==> src/rtl/demux_256x1_if.sv <==
// Bus bundle for the serial-to-parallel demultiplexer: write-side controls
// plus the registered data word and fill-status outputs.
interface demux_256x1_if #(
    parameter int SEL_W = 8,
    parameter int N     = 256
);
    logic             in_bit;
    logic [SEL_W-1:0] sel;
    logic             wr_en;
    logic             auto;
    logic             clr;
    logic [N-1:0]     a_out;
    logic [SEL_W-1:0] ptr;
    logic             busy;
    logic             frame_done;

    modport master (
        output in_bit, sel, wr_en, auto, clr,
        input  a_out, ptr, busy, frame_done
    );

    modport slave (
        input  in_bit, sel, wr_en, auto, clr,
        output a_out, ptr, busy, frame_done
    );
endinterface

==> src/rtl/demux_256x1.sv <==
// Routes a serial bit into an N-bit registered word, either at an addressed
// position or by auto-incrementing frame fill with a frame-complete pulse.
module demux_256x1 #(
    parameter int SEL_W = 8,
    parameter int N     = 256   // must equal 2**SEL_W
) (
    input  logic          clk,
    input  logic          rst_n,
    demux_256x1_if.slave  bus
);
    typedef enum logic {IDLE, FILL} state_t;

    localparam logic [SEL_W-1:0] LAST_IDX = SEL_W'(N - 1);

    state_t           state, next_state;
    logic [N-1:0]     a_out_q;
    logic [SEL_W-1:0] ptr_q;
    logic             frame_done_q;
    logic             busy_c;
    logic [SEL_W-1:0] wr_idx;
    logic             last_write;

    assign last_write = (state == FILL) && bus.wr_en && (ptr_q == LAST_IDX);

    // State register.
    // NOTE: sequential state uses non-blocking (<=) so every flop samples
    // pre-edge values; blocking here would create order-dependent races.
    always_ff @(posedge clk or negedge rst_n) begin
        if (!rst_n) state <= IDLE;
        else        state <= next_state;
    end

    // Next-state logic; clr overrides any write.
    // NOTE: next_state gets a default before any branch so no path leaves it
    // unassigned, which would otherwise infer a latch.
    always_comb begin
        next_state = state;
        if (bus.clr) begin
            next_state = IDLE;
        end else if (bus.wr_en) begin
            case (state)
                IDLE: if (bus.auto)  next_state = FILL;
                FILL: if (last_write) next_state = IDLE;
                default: next_state = IDLE;
            endcase
        end
    end

    // Moore outputs and write-target selection.
    always_comb begin
        busy_c = (state == FILL);
        wr_idx = bus.sel;
        if (state == FILL)  wr_idx = ptr_q;
        else if (bus.auto)  wr_idx = '0;
    end

    // Data word, fill pointer and the one-cycle frame-complete pulse.
    always_ff @(posedge clk or negedge rst_n) begin
        if (!rst_n) begin
            a_out_q      <= '0;
            ptr_q        <= '0;
            frame_done_q <= 1'b0;
        end else if (bus.clr) begin
            a_out_q      <= '0;
            ptr_q        <= '0;
            frame_done_q <= 1'b0;
        end else begin
            frame_done_q <= last_write;
            if (bus.wr_en) begin
                a_out_q[wr_idx] <= bus.in_bit;
                // ptr wraps to 0 naturally after N-1 since N == 2**SEL_W.
                if (state == FILL)  ptr_q <= ptr_q + SEL_W'(1);
                else if (bus.auto)  ptr_q <= SEL_W'(1);
            end
        end
    end

    assign bus.a_out      = a_out_q;
    assign bus.ptr        = ptr_q;
    assign bus.busy       = busy_c;
    assign bus.frame_done = frame_done_q;
endmodule

==> src/flat_wrapper.sv <==
// flat-port wrapper written by rule: the top's interface ports become plain ports
module demux_256x1_flat 
#(
    parameter int SEL_W = 8,
    parameter int N     = 256                         
)
  (clk, rst_n, bus_in_bit, bus_sel, bus_wr_en, bus_auto, bus_clr, bus_a_out, bus_ptr, bus_busy, bus_frame_done);
  demux_256x1_if #(.SEL_W(SEL_W), .N(N)) bus_i ();
  input  logic clk;
  input  logic rst_n;
  input wire logic [$bits(bus_i.in_bit)-1:0] bus_in_bit;
  input wire logic [$bits(bus_i.sel)-1:0] bus_sel;
  input wire logic [$bits(bus_i.wr_en)-1:0] bus_wr_en;
  input wire logic [$bits(bus_i.auto)-1:0] bus_auto;
  input wire logic [$bits(bus_i.clr)-1:0] bus_clr;
  output wire logic [$bits(bus_i.a_out)-1:0] bus_a_out;
  output wire logic [$bits(bus_i.ptr)-1:0] bus_ptr;
  output wire logic [$bits(bus_i.busy)-1:0] bus_busy;
  output wire logic [$bits(bus_i.frame_done)-1:0] bus_frame_done;
  assign bus_i.in_bit = bus_in_bit;
  assign bus_i.sel = bus_sel;
  assign bus_i.wr_en = bus_wr_en;
  assign bus_i.auto = bus_auto;
  assign bus_i.clr = bus_clr;
  assign bus_a_out = bus_i.a_out;
  assign bus_ptr = bus_i.ptr;
  assign bus_busy = bus_i.busy;
  assign bus_frame_done = bus_i.frame_done;
  demux_256x1 #(.SEL_W(SEL_W), .N(N)) u_core (.clk(clk), .rst_n(rst_n), .bus(bus_i));
endmodule
==> config.mk <==
export PLATFORM = asap7
export DESIGN_NAME = demux_256x1_flat
export DESIGN_NICKNAME = d
export VERILOG_FILES = /design/src/rtl/demux_256x1_if.sv /design/src/rtl/demux_256x1.sv /design/src/flat_wrapper.sv
export SDC_FILE = /design/constraint.sdc
export NUM_CORES = 1
export LEC_CHECK = 0
export ABC_AREA = 0
export ABC_CLOCK_PERIOD_IN_PS = 310
export BUFFER_PORTS_ARGS = -buffer_cell BUFx2_ASAP7_75t_R
export CAP_MARGIN = 40
export CORE_MARGIN = 2
export CORE_UTILIZATION = 41
export CORNER = BC
export DETAILED_ROUTE_END_ITERATION = 12
export GPL_TIMING_DRIVEN = 1
export SYNTH_ARGS = -nofsm -noshare
export SYNTH_HDL_FRONTEND = slang
export SYNTH_SLANG_ARGS = --single-unit
==> constraint.sdc <==
# times in ps, capacitances in fF
create_clock -name clk -period 310 [get_ports clk]
set_input_delay 62 -clock clk [delete_from_list [all_inputs] [get_ports clk]]
set_output_delay 62 -clock clk [all_outputs]
set_load 1 [all_outputs]
==> flow_summary.yaml, run 1 <==
run_status:
  outcome: "finished, final reports clean"
cells_and_area:
  nets: 2130
  fin_cells: 2296
  areaGrowthSynthToFinish_pct: 17.3
  drive_gt1_frac: 0.308
  diodes: 0
  layout.core_utilization: 0.491
  stdcell_area_sq_um: 262
job:
  drv_cap: 0
yosys:
  synthSimpleGateAreaFrac: 0.157
  synth_top_cell_area_share: 0.452
  yosysMostFrequentCell: "INVx1"
  avgSynthCellArea_sq_um: 0.135
  synthFlopType: "DFFASRHQNx1"
  yosysWarnings: 1
  synth-seq-area-share: 0.452
  ys_ff_latch: 266
  synth_area_leaders: "DFFASRHQNx1 45%, AOI21x1 12%, OA21x2 11%, AND3x1 9.2%, INVx1 5.4%"
  ys_top_cells_by_count: "276 x INVx1, 266 x DFFASRHQNx1, 235 x OA21x2"
  async_reset_ff_frac: 1.00
  synth_xor_area_frac: 0.00216
  syn_area_sq_um: 223
  synth-adder-area-share: 0
  synth_compound_area_frac: 0.275
  synthCells: 1654
  synth_comb_area_leader: "compound AO/OA/AOI/OAI gates"
  yosys.area.top_type: "DFFASRHQNx1"
  yosysUniqueCellTypes: 33
global_routing:
  grt_max_degree: 69
  grt_usage: 0.0989
  overflow: 0
  grt_pass1_wl_um: 9330
  grt_pass1_vias: 14600
clock_tree:
  clk_pin_slew_ps: 14
  cts_resized: 0
  htreeDepth: 1
  cts_setup_buffers: 0
  cts.sinks: 266
  clockBufferDepth: 3
  cts_buffers: 16
  clk_latency_ps: 68
  cts-root-buf: "BUFx8"
  cts_tree: "built"
floorplan:
  die_w_um: 27.3
  initial_core_util: 0.419
  die_h_um: 27.3
  die_area_sq_um: 747
  ioPinCount: 280
  core_area_sq_um: 533
  num_rows: 85
detailed_routing:
  dr_wl_m4_um: 611
  wl_per_cell_um: 2.77
  vias: 17400
  drcViolationCount: 0
  wl_m2_um: 2450
  viasPerCell: 7.57
  first_pass_iters: 5
  routed_wl_um: 6360
  drt_iter0_drc: 309
  ant_nets: 0
  wl_m3_um: 3110
pwr:
  combPwrFrac: 0.122
  p_leak_nw: 130
  sw_frac_of_total: 0.344
  power_frac_seq: 0.350
  p_int_w: 0.00132
  p_switching_w: 0.000691
  powerDensity_nw_per_um2: 7670
  clkPwrFrac: 0.527
  peakVddDrop_v: 0.00368
sta:
  layout_min_cycle_time_ps: 285
  rsz0062_at_grt: "false"
  max_freq_mhz: 3510
  max_slew_margin: 0.495
  timing.hold.ws_ps: 11.0
  worst-slew-pin-transition_ps: 162
  finalSetupViolCount: 0
  slew_violations: 0
  period_share: 0.918
  fin_tns_setup_ps: 0
  hold_violations: 0
  clock_skew_ps: 7.04
critical_path:
  crit_fanout: 32
  reg2reg_depth: 7
  cp.arrival_ps: 335
  start_kind: "register"
  critPathKind: "register to register"
  critical-path-top-delay-family: "compound AO/OA/AOI/OAI gates"
  crit_required_ps: 361
  cp_slowest_stage_delay_ps: 53
  endpoint_kind: "register"
  critPathBufInv: 2
  crit_top_cell: "BUFx3"
  crit_chain: "BUFx3 > AO21x1 > OA31x2 > OA211x2 > BUFx3 > AOI21x1 > OA21x2"
  crit_path_top_delay_cell: "OA211x2"
  critical_path_depth: 7
place:
  port_buffers: 279
  dpl.hpwl_um: 4510
  placed_area_sq_um: 254
  post-place-cells: 2267
  place_congestion: 0.565
worst_hold_path:
  hold_path.class: "input pin to async pin"
==> kinds of logic after synthesis <==
group           count (synthesis)
simple gates                  390
xor+xnor                        3
buf+inv                       448
compound gates                546
other cells                     1
flops                         266
==> worst paths after layout <==
| kind | start | end | slack, ps |
|---|---|---|---|
| min | rst_n | u_core.bus.a_out[166] | 11 |
| min reg2reg | u_core.bus.a_out[170] | u_core.bus.a_out[170] | 52 |
| max in group asynchronous | rst_n | u_core.bus.a_out[250] | 186 |
| max reg2reg | u_core.bus.busy | u_core.bus.a_out[192] | 25 |
| min in group clk | bus_wr_en | u_core.bus.ptr[0] | 28 |
| max | u_core.bus.busy | u_core.bus.a_out[192] | 25 |
==> repair_timing <==
| item | 4_1_cts | 5_1_grt |
|---|---|---|
| endpoints found under the hold margin | 0 | 2 |
| hold buffers | 0 | 1 |
| setup endpoints to repair | 0 | 0 |
==> power by group through the flow <==
stage	Sequential [W]	Combinational (W)	Clock (W)
2_1_floorplan	0.000721	0.000188	0
6_report	0.000703	0.000246	0.00106
5_1_grt	0.000702	0.000258	0.00110
3_5_place_dp	0.000721	0.000243	0
4_1_cts	0.000704	0.000243	0.00107
3_3_place_gp	0.000721	0.000242	0
==> per-stage QoR <==
step	worst slack [ps]	total power (W)
2_1_floorplan	65.4	0.000909
3_3_place_gp	37.5	0.000964
3_5_place_dp	34.2	0.000964
4_1_cts	29.6	0.00201
5_1_grt	18.9	0.00206
6_report	25.3	0.00201
==> sequential cells by signal, indices dropped and copies added, names as in the netlist <==
register and cells:
u_core.bus.ptr 8, u_core.bus.busy 1, u_core.bus.frame_done 1, u_core.bus.a_out 256
==> area by class of cell <==
type	count	area [sq um]
Tie cell	266	11.6
Timing Repair Buffer	349	28.1
Clock inverter	3	0.802
Tap cell	170	4.96
Inverter	278	12.2
Multi-Input combinational cell	939	96.8
Sequential cell	266	101
Fill cell	2827	271
Clock buffer	25	6.24
==> placed cells by master, fill, tap and decap left out, types with 3 or more instances in the layout <==
cell type,Yosys,layout
BUFx2,125,280
XNOR2x2,3,3
BUFx16f,0,13
OR4x1,11,11
BUFx6f,1,27
AOI21x1,226,226
AOI221x1,6,6
BUFx12,0,3
AND2x2,16,16
OA31x2,7,7
BUFx3,40,42
AO32x1,4,4
OAI21x1,5,5
AND4x1,29,29
AOI22x1,9,9
OR3x1,40,40
BUFx8,0,7
OA211x2,7,7
AOI211x1,5,5
NOR2x1,35,35
OA21x2,235,235
AO211x2,3,3
AND5x1,7,7
NAND2x1,14,14
INVx1,276,275
AND3x1,234,234
AO21x1,38,38
TIEHIx1,1,266
DFFASRHQNx1,266,266
==> metal layers <==
layer  share of wire  GRT usage
M4             0.096     0.0266
M3              0.49      0.201
M2              0.39      0.237
M5             0.030     0.0163
M6                 0          0
M7                 0          0
No activity file was read; power rests on OpenSTA's default activity.
==> inputs of run 2 (changes only) <==
==> constraint.sdc (replaced) <==
# times in ps, capacitances in fF
create_clock -name clk -period 310 [get_ports clk]
set_input_delay 31 -clock clk [delete_from_list [all_inputs] [get_ports clk]]
set_output_delay 31 -clock clk [all_outputs]
set_load 1 [all_outputs]
==> run 2 against run 1 <==
  * Core utilization fell by 0.068 points
  * Sequential share of layout area up 0.054 points
  * Via count is essentially flat
  * Setup slack improved by 12 ps
  * Cell count barely moved
  * Critical endpoint is now u_core.bus.a_out[36]
  * Highest routed layer is now M6
==> flow_summary.yaml, run 2 (synthesized netlist as in run 1, its figures left out) <==
floorplan:
  die_w_um: 27.3
  num_rows: 85
  die_area_sq_um: 747
  die_h_um: 27.3
  ioPinCount: 280
  initial_core_util: 0.419
  core_area_sq_um: 533
critical_path:
  reg2reg_to: "u_core.bus.a_out[36]"
  reg2reg_depth: 5
  r2r_start: "u_core.bus.busy"
  cp-endpoint: "u_core.bus.a_out[36]"
  endpoint_kind: "register"
  critPathKind: "register to register"
  regToRegSetupSlack_ps: 37
  start_kind: "register"
  crit_path_start: "u_core.bus.busy"
  cp.arrival_ps: 325
  crit_required_ps: 362
  crit_fanout: 28
pwr:
  peakVddDrop_v: 0.00502
  p_leak_nw: 130
  p_switching_w: 0.000678
  power_frac_seq: 0.352
  powerDensity_nw_per_um2: 7640
  clkPwrFrac: 0.525
  combPwrFrac: 0.123
  power_w: 0.00200
  p_int_w: 0.00132
  sw_frac_of_total: 0.340
sta:
  hold_violations: 0
  slew_violations: 0
  fin_tns_setup_ps: 0
  max_freq_mhz: 3660
  rsz0062_at_grt: "false"
  clock_skew_ps: 5.63
  timing.hold.ws_ps: 2.95
  worst-slew-pin-transition_ps: 203
  period_share: 0.881
  layout_min_cycle_time_ps: 273
  max_slew_margin: 0.367
  finalSetupViolCount: 0
detailed_routing:
  dr_wl_m4_um: 699
  first_pass_iters: 4
  drt_iter0_drc: 393
  viasPerCell: 7.58
  routed_wl_um: 6350
  wl_m2_um: 2380
  wl_m3_um: 3090
  vias: 17400
  wl_per_cell_um: 2.77
  ant_nets: 0
  drcViolationCount: 0
clock_tree:
  cts_buffers: 16
  cts.sinks: 266
  cts_tree: "built"
  cts_setup_buffers: 0
  clockBufferDepth: 3
  htreeDepth: 1
  clk_latency_ps: 66
  clk_pin_slew_ps: 15
  cts-root-buf: "BUFx8"
run_status:
  outcome: "finished, final reports clean"
worst_hold_path:
  hold_path.class: "input pin to async pin"
global_routing:
  grt_pass1_wl_um: 9290
  grt_usage: 0.0986
  grt_pass1_vias: 14700
  grt_max_degree: 90
  overflow: 0
job:
  drv_cap: 0
cells_and_area:
  seq_area_sq_um: 101
  areaGrowthSynthToFinish_pct: 17.1
  fill_cells: 2823
  diodes: 0
  largest_register_ffs: 256
  drive_gt1_frac: 0.307
  mostFrequentLayoutCells: "283 x BUFx2, 275 x INVx1, 266 x DFFASRHQNx1, 266 x TIEHIx1, 235 x OA21x2"
  nets: 2131
  final_common_cell: "BUFx2"
  multi_input_area_sq_um: 96.8
place:
  place_congestion: 0.579
  port_buffers: 279
  dpl.hpwl_um: 4490
[run 2: power groups by stage]
stage	Clock, W	Sequential, W	Combinational, W
after floorplan	0	0.000721	0.000188
after global routing	0.00109	0.000702	0.000258
after global placement	0	0.000722	0.000241
after CTS	0.00106	0.000704	0.000244
final	0.00105	0.000703	0.000245
after detailed placement	0	0.000722	0.000242
[run 2: how the worst min path moves through the flow]
stage                                     from                    end  slack, ps  depth (start not counted)
after floorplan                          rst_n    u_core.bus.a_out[0]         14                          0
after global placement                   rst_n  u_core.bus.a_out[166]         51                          1
after detailed placement  u_core.bus.a_out[10]   u_core.bus.a_out[10]         52                          2
after CTS                              bus_clr   u_core.bus.a_out[50]          2                          3
after global routing                     rst_n  u_core.bus.a_out[181]          2                          3
final                                    rst_n  u_core.bus.a_out[181]          3                          3
[run 2: critical path, stage by stage, from the launching register on]
cell and delay [ps]:
DFFASRHQNx1 52, INVx2 33, OA31x2 45, OA211x2 57, AND3x1 30, OA21x2 16
[run 2: metrics by stage]
stage | utilization | worst slack [ps] | instance area (sq um) | cells
floorplan | - | 69.8 | 235 | 1919
global placement | 0.477 | 54.9 | 254 | 2265
detailed placement | 0.477 | 50.7 | 254 | 2265
CTS | 0.490 | 46.8 | 261 | 2295
global route | 0.490 | 29.2 | 261 | 2295
finish | 0.490 | 36.8 | 261 | 2295
[run 2: layout make-up]
| cell class | instances | area share |
|---|---|---|
| flip-flops and latches | 266 | 0.386 |
| multi-input cells | 939 | 0.371 |
| repair buffers | 350 | 0.108 |
| inverters | 278 | 0.0468 |
| tie cells | 266 | 0.0445 |
| clock buffers | 24 | 0.0240 |
| well taps | 170 | 0.0190 |
| clock inverters | 2 | 0.00162 |
[run 2: per-layer routing]
metal,GRT usage,share of wire,vias to the layer above
M3,0.199,0.49,1242
M6,0,0.00047,0
M1,-,-,6156
M7,0,0,-
M2,0.235,0.38,9812
M5,0.0155,0.027,2
M4,0.0308,0.11,192
[run 2: timing repair]
item                      in CTS  in global routing
hold endpoints to repair      73                  0
hold buffers                   4                  0
gates resized for setup        0                  0
==> inputs of run 3 (changes only) <==
==> constraint.sdc (replaced) <==
# times in ps, capacitances in fF
create_clock -name clk -period 310 [get_ports clk]
set_input_delay 77.5 -clock clk [delete_from_list [all_inputs] [get_ports clk]]
set_output_delay 77.5 -clock clk [all_outputs]
set_load 1 [all_outputs]
==> run 3 against run 2 <==
  * Clock power about the same
  * Cell area up 0.58%
  * Largest cell class unchanged
  * Register-to-register slack improved by 6 ps
  * Fmax grew 2.1%
  * Sequential power about the same
  * Sequential share of layout area down 0.22 points
==> flow_summary.yaml, run 3 (synthesized netlist as in run 1, its figures left out) <==
global_routing:
  grt_pass1_wl_um: 9250
  grt_pass1_vias: 14800
  overflow: 0
  grt_usage: 0.0980
  grt_max_degree: 77
detailed_routing:
  first_pass_iters: 4
  wl_per_cell_um: 2.74
  vias: 17500
  ant_nets: 0
  viasPerCell: 7.59
  routed_wl_um: 6320
  drt_iter0_drc: 347
  drcViolationCount: 0
sta:
  max_slew_margin: 0.524
  hold_violations: 0
  slew_violations: 0
  clock_skew_ps: 9.93
  period_share: 0.863
  finalSetupViolCount: 0
  fin_tns_setup_ps: 0
  max_freq_mhz: 3740
  layout_min_cycle_time_ps: 268
  worst-slew-pin-transition_ps: 152
  rsz0062_at_grt: "false"
cells_and_area:
  stdcell_area_sq_um: 263
  layout.core_utilization: 0.493
  mostFrequentLayoutCells: "278 x BUFx2, 275 x INVx1, 266 x DFFASRHQNx1, 266 x TIEHIx1, 235 x OA21x2"
  nets: 2140
  areaGrowthSynthToFinish_pct: 17.8
  diodes: 0
  drive_gt1_frac: 0.311
  final_common_cell: "BUFx2"
  largest_register_ffs: 256
clock_tree:
  cts-root-buf: "BUFx8"
  cts_hold_buf: 0
  cts.sinks: 266
  cts_resized: 0
  htreeDepth: 1
  cts_setup_buffers: 0
  cts_buffers: 16
  clk_latency_ps: 69
  cts_tree: "built"
  clockBufferDepth: 3
  clk_pin_slew_ps: 14
place:
  placed_area_sq_um: 256
  port_buffers: 279
  place_congestion: 0.578
  dpl.hpwl_um: 4570
critical_path:
  cp_slowest_stage_delay_ps: 48
  start_kind: "register"
  crit_path_top_delay_cell: "DFFASRHQNx1"
  critPathBufInv: 2
  crit_top_cell: "BUFx6f"
  crit_fanout: 32
  cp.arrival_ps: 316
  crit_chain: "BUFx6f > AO21x1 > OA31x2 > OA211x2 > BUFx6f > AOI21x1 > OA21x2"
  endpoint_kind: "register"
  critPathKind: "register to register"
  crit_required_ps: 358
  critical-path-top-delay-family: "compound AO/OA/AOI/OAI gates"
floorplan:
  core_area_sq_um: 533
  die_area_sq_um: 747
  die_h_um: 27.3
  ioPinCount: 280
  die_w_um: 27.3
  num_rows: 85
  initial_core_util: 0.419
pwr:
  powerDensity_nw_per_um2: 7710
  peakVddDrop_v: 0.00461
  p_leak_nw: 132
worst_hold_path:
  hold_path.class: "input pin to async pin"
job:
  drv_cap: 0
run_status:
  outcome: "finished, final reports clean"
==> run 3: cell types whose count changed in the layout (fill, tap and decap cells not counted), sizes merged <==
cell / change
BUF: +10
CKINVDC: -1
INV: +2
==> run 3: path summary, 6_finish.rpt <==
kind / from / end / slack [ps] / cells after the start
min in group clk: bus_wr_en / u_core.bus.ptr[0] / 45 / 3
setup reg to reg: u_core.bus.busy / u_core.bus.a_out[152] / 42 / 7
setup / recovery: u_core.bus.busy / u_core.bus.a_out[152] / 42 / 7
hold reg to reg: u_core.bus.a_out[243] / u_core.bus.a_out[243] / 52 / 2
hold / removal: rst_n / u_core.bus.a_out[159] / 15 / 1
max in group asynchronous: rst_n / u_core.bus.a_out[193] / 197 / 2
==> run 3: area by class of cell <==
| cell class | count | area [sq um] |
|---|---|---|
| Sequential cell | 266 | 101 |
| Multi-Input combinational cell | 939 | 96.8 |
| Fill cell | 2798 | 270 |
| Inverter | 278 | 12.2 |
| Timing Repair Buffer | 359 | 29.5 |
| Tap cell | 170 | 4.96 |
| Clock buffer | 25 | 6.60 |
| Clock inverter | 3 | 0.233 |
| Tie cell | 266 | 11.6 |
==> run 3: through the flow <==
step	total power, W	worst slack [ps]	std cells	hold slack (ps)
after floorplan	0.000909	49.9	1919	50.7
after global placement	0.000969	28.1	2278	52.0
after detailed placement	0.000970	25.9	2278	52.1
after CTS	0.00204	44.2	2306	15.1
after global routing	0.00208	39.8	2306	14.1
final	0.00202	42.4	2306	14.7
==> run 3: worst register-to-register path, stage by stage (launching register included) <==
cell and delay, ps:
DFFASRHQNx1 48, BUFx6f 28, AO21x1 25, OA31x2 34, OA211x2 49, BUFx6f 26, AOI21x1 22, OA21x2 17
==> run 3: routing by layer <==
layer	up-vias	GRT usage	wire (um)
M1	6176	-	-
M2	9882	0.234	2350
M3	1246	0.198	3080
M4	198	0.0280	690
M5	0	0.0173	193
M6	0	0	0
M7	-	0	0
==> run 3: where the power goes <==
| part | switching (W) | leakage (nW) | internal (W) | total, W |
|---|---|---|---|---|
| clock | 0.000471 | 6.68 | 0.000601 | 0.00107 |
| sequential | 0.00000322 | 26.4 | 0.000700 | 0.000703 |
| combinational | 0.000201 | 98.8 | 0.0000491 | 0.000250 |
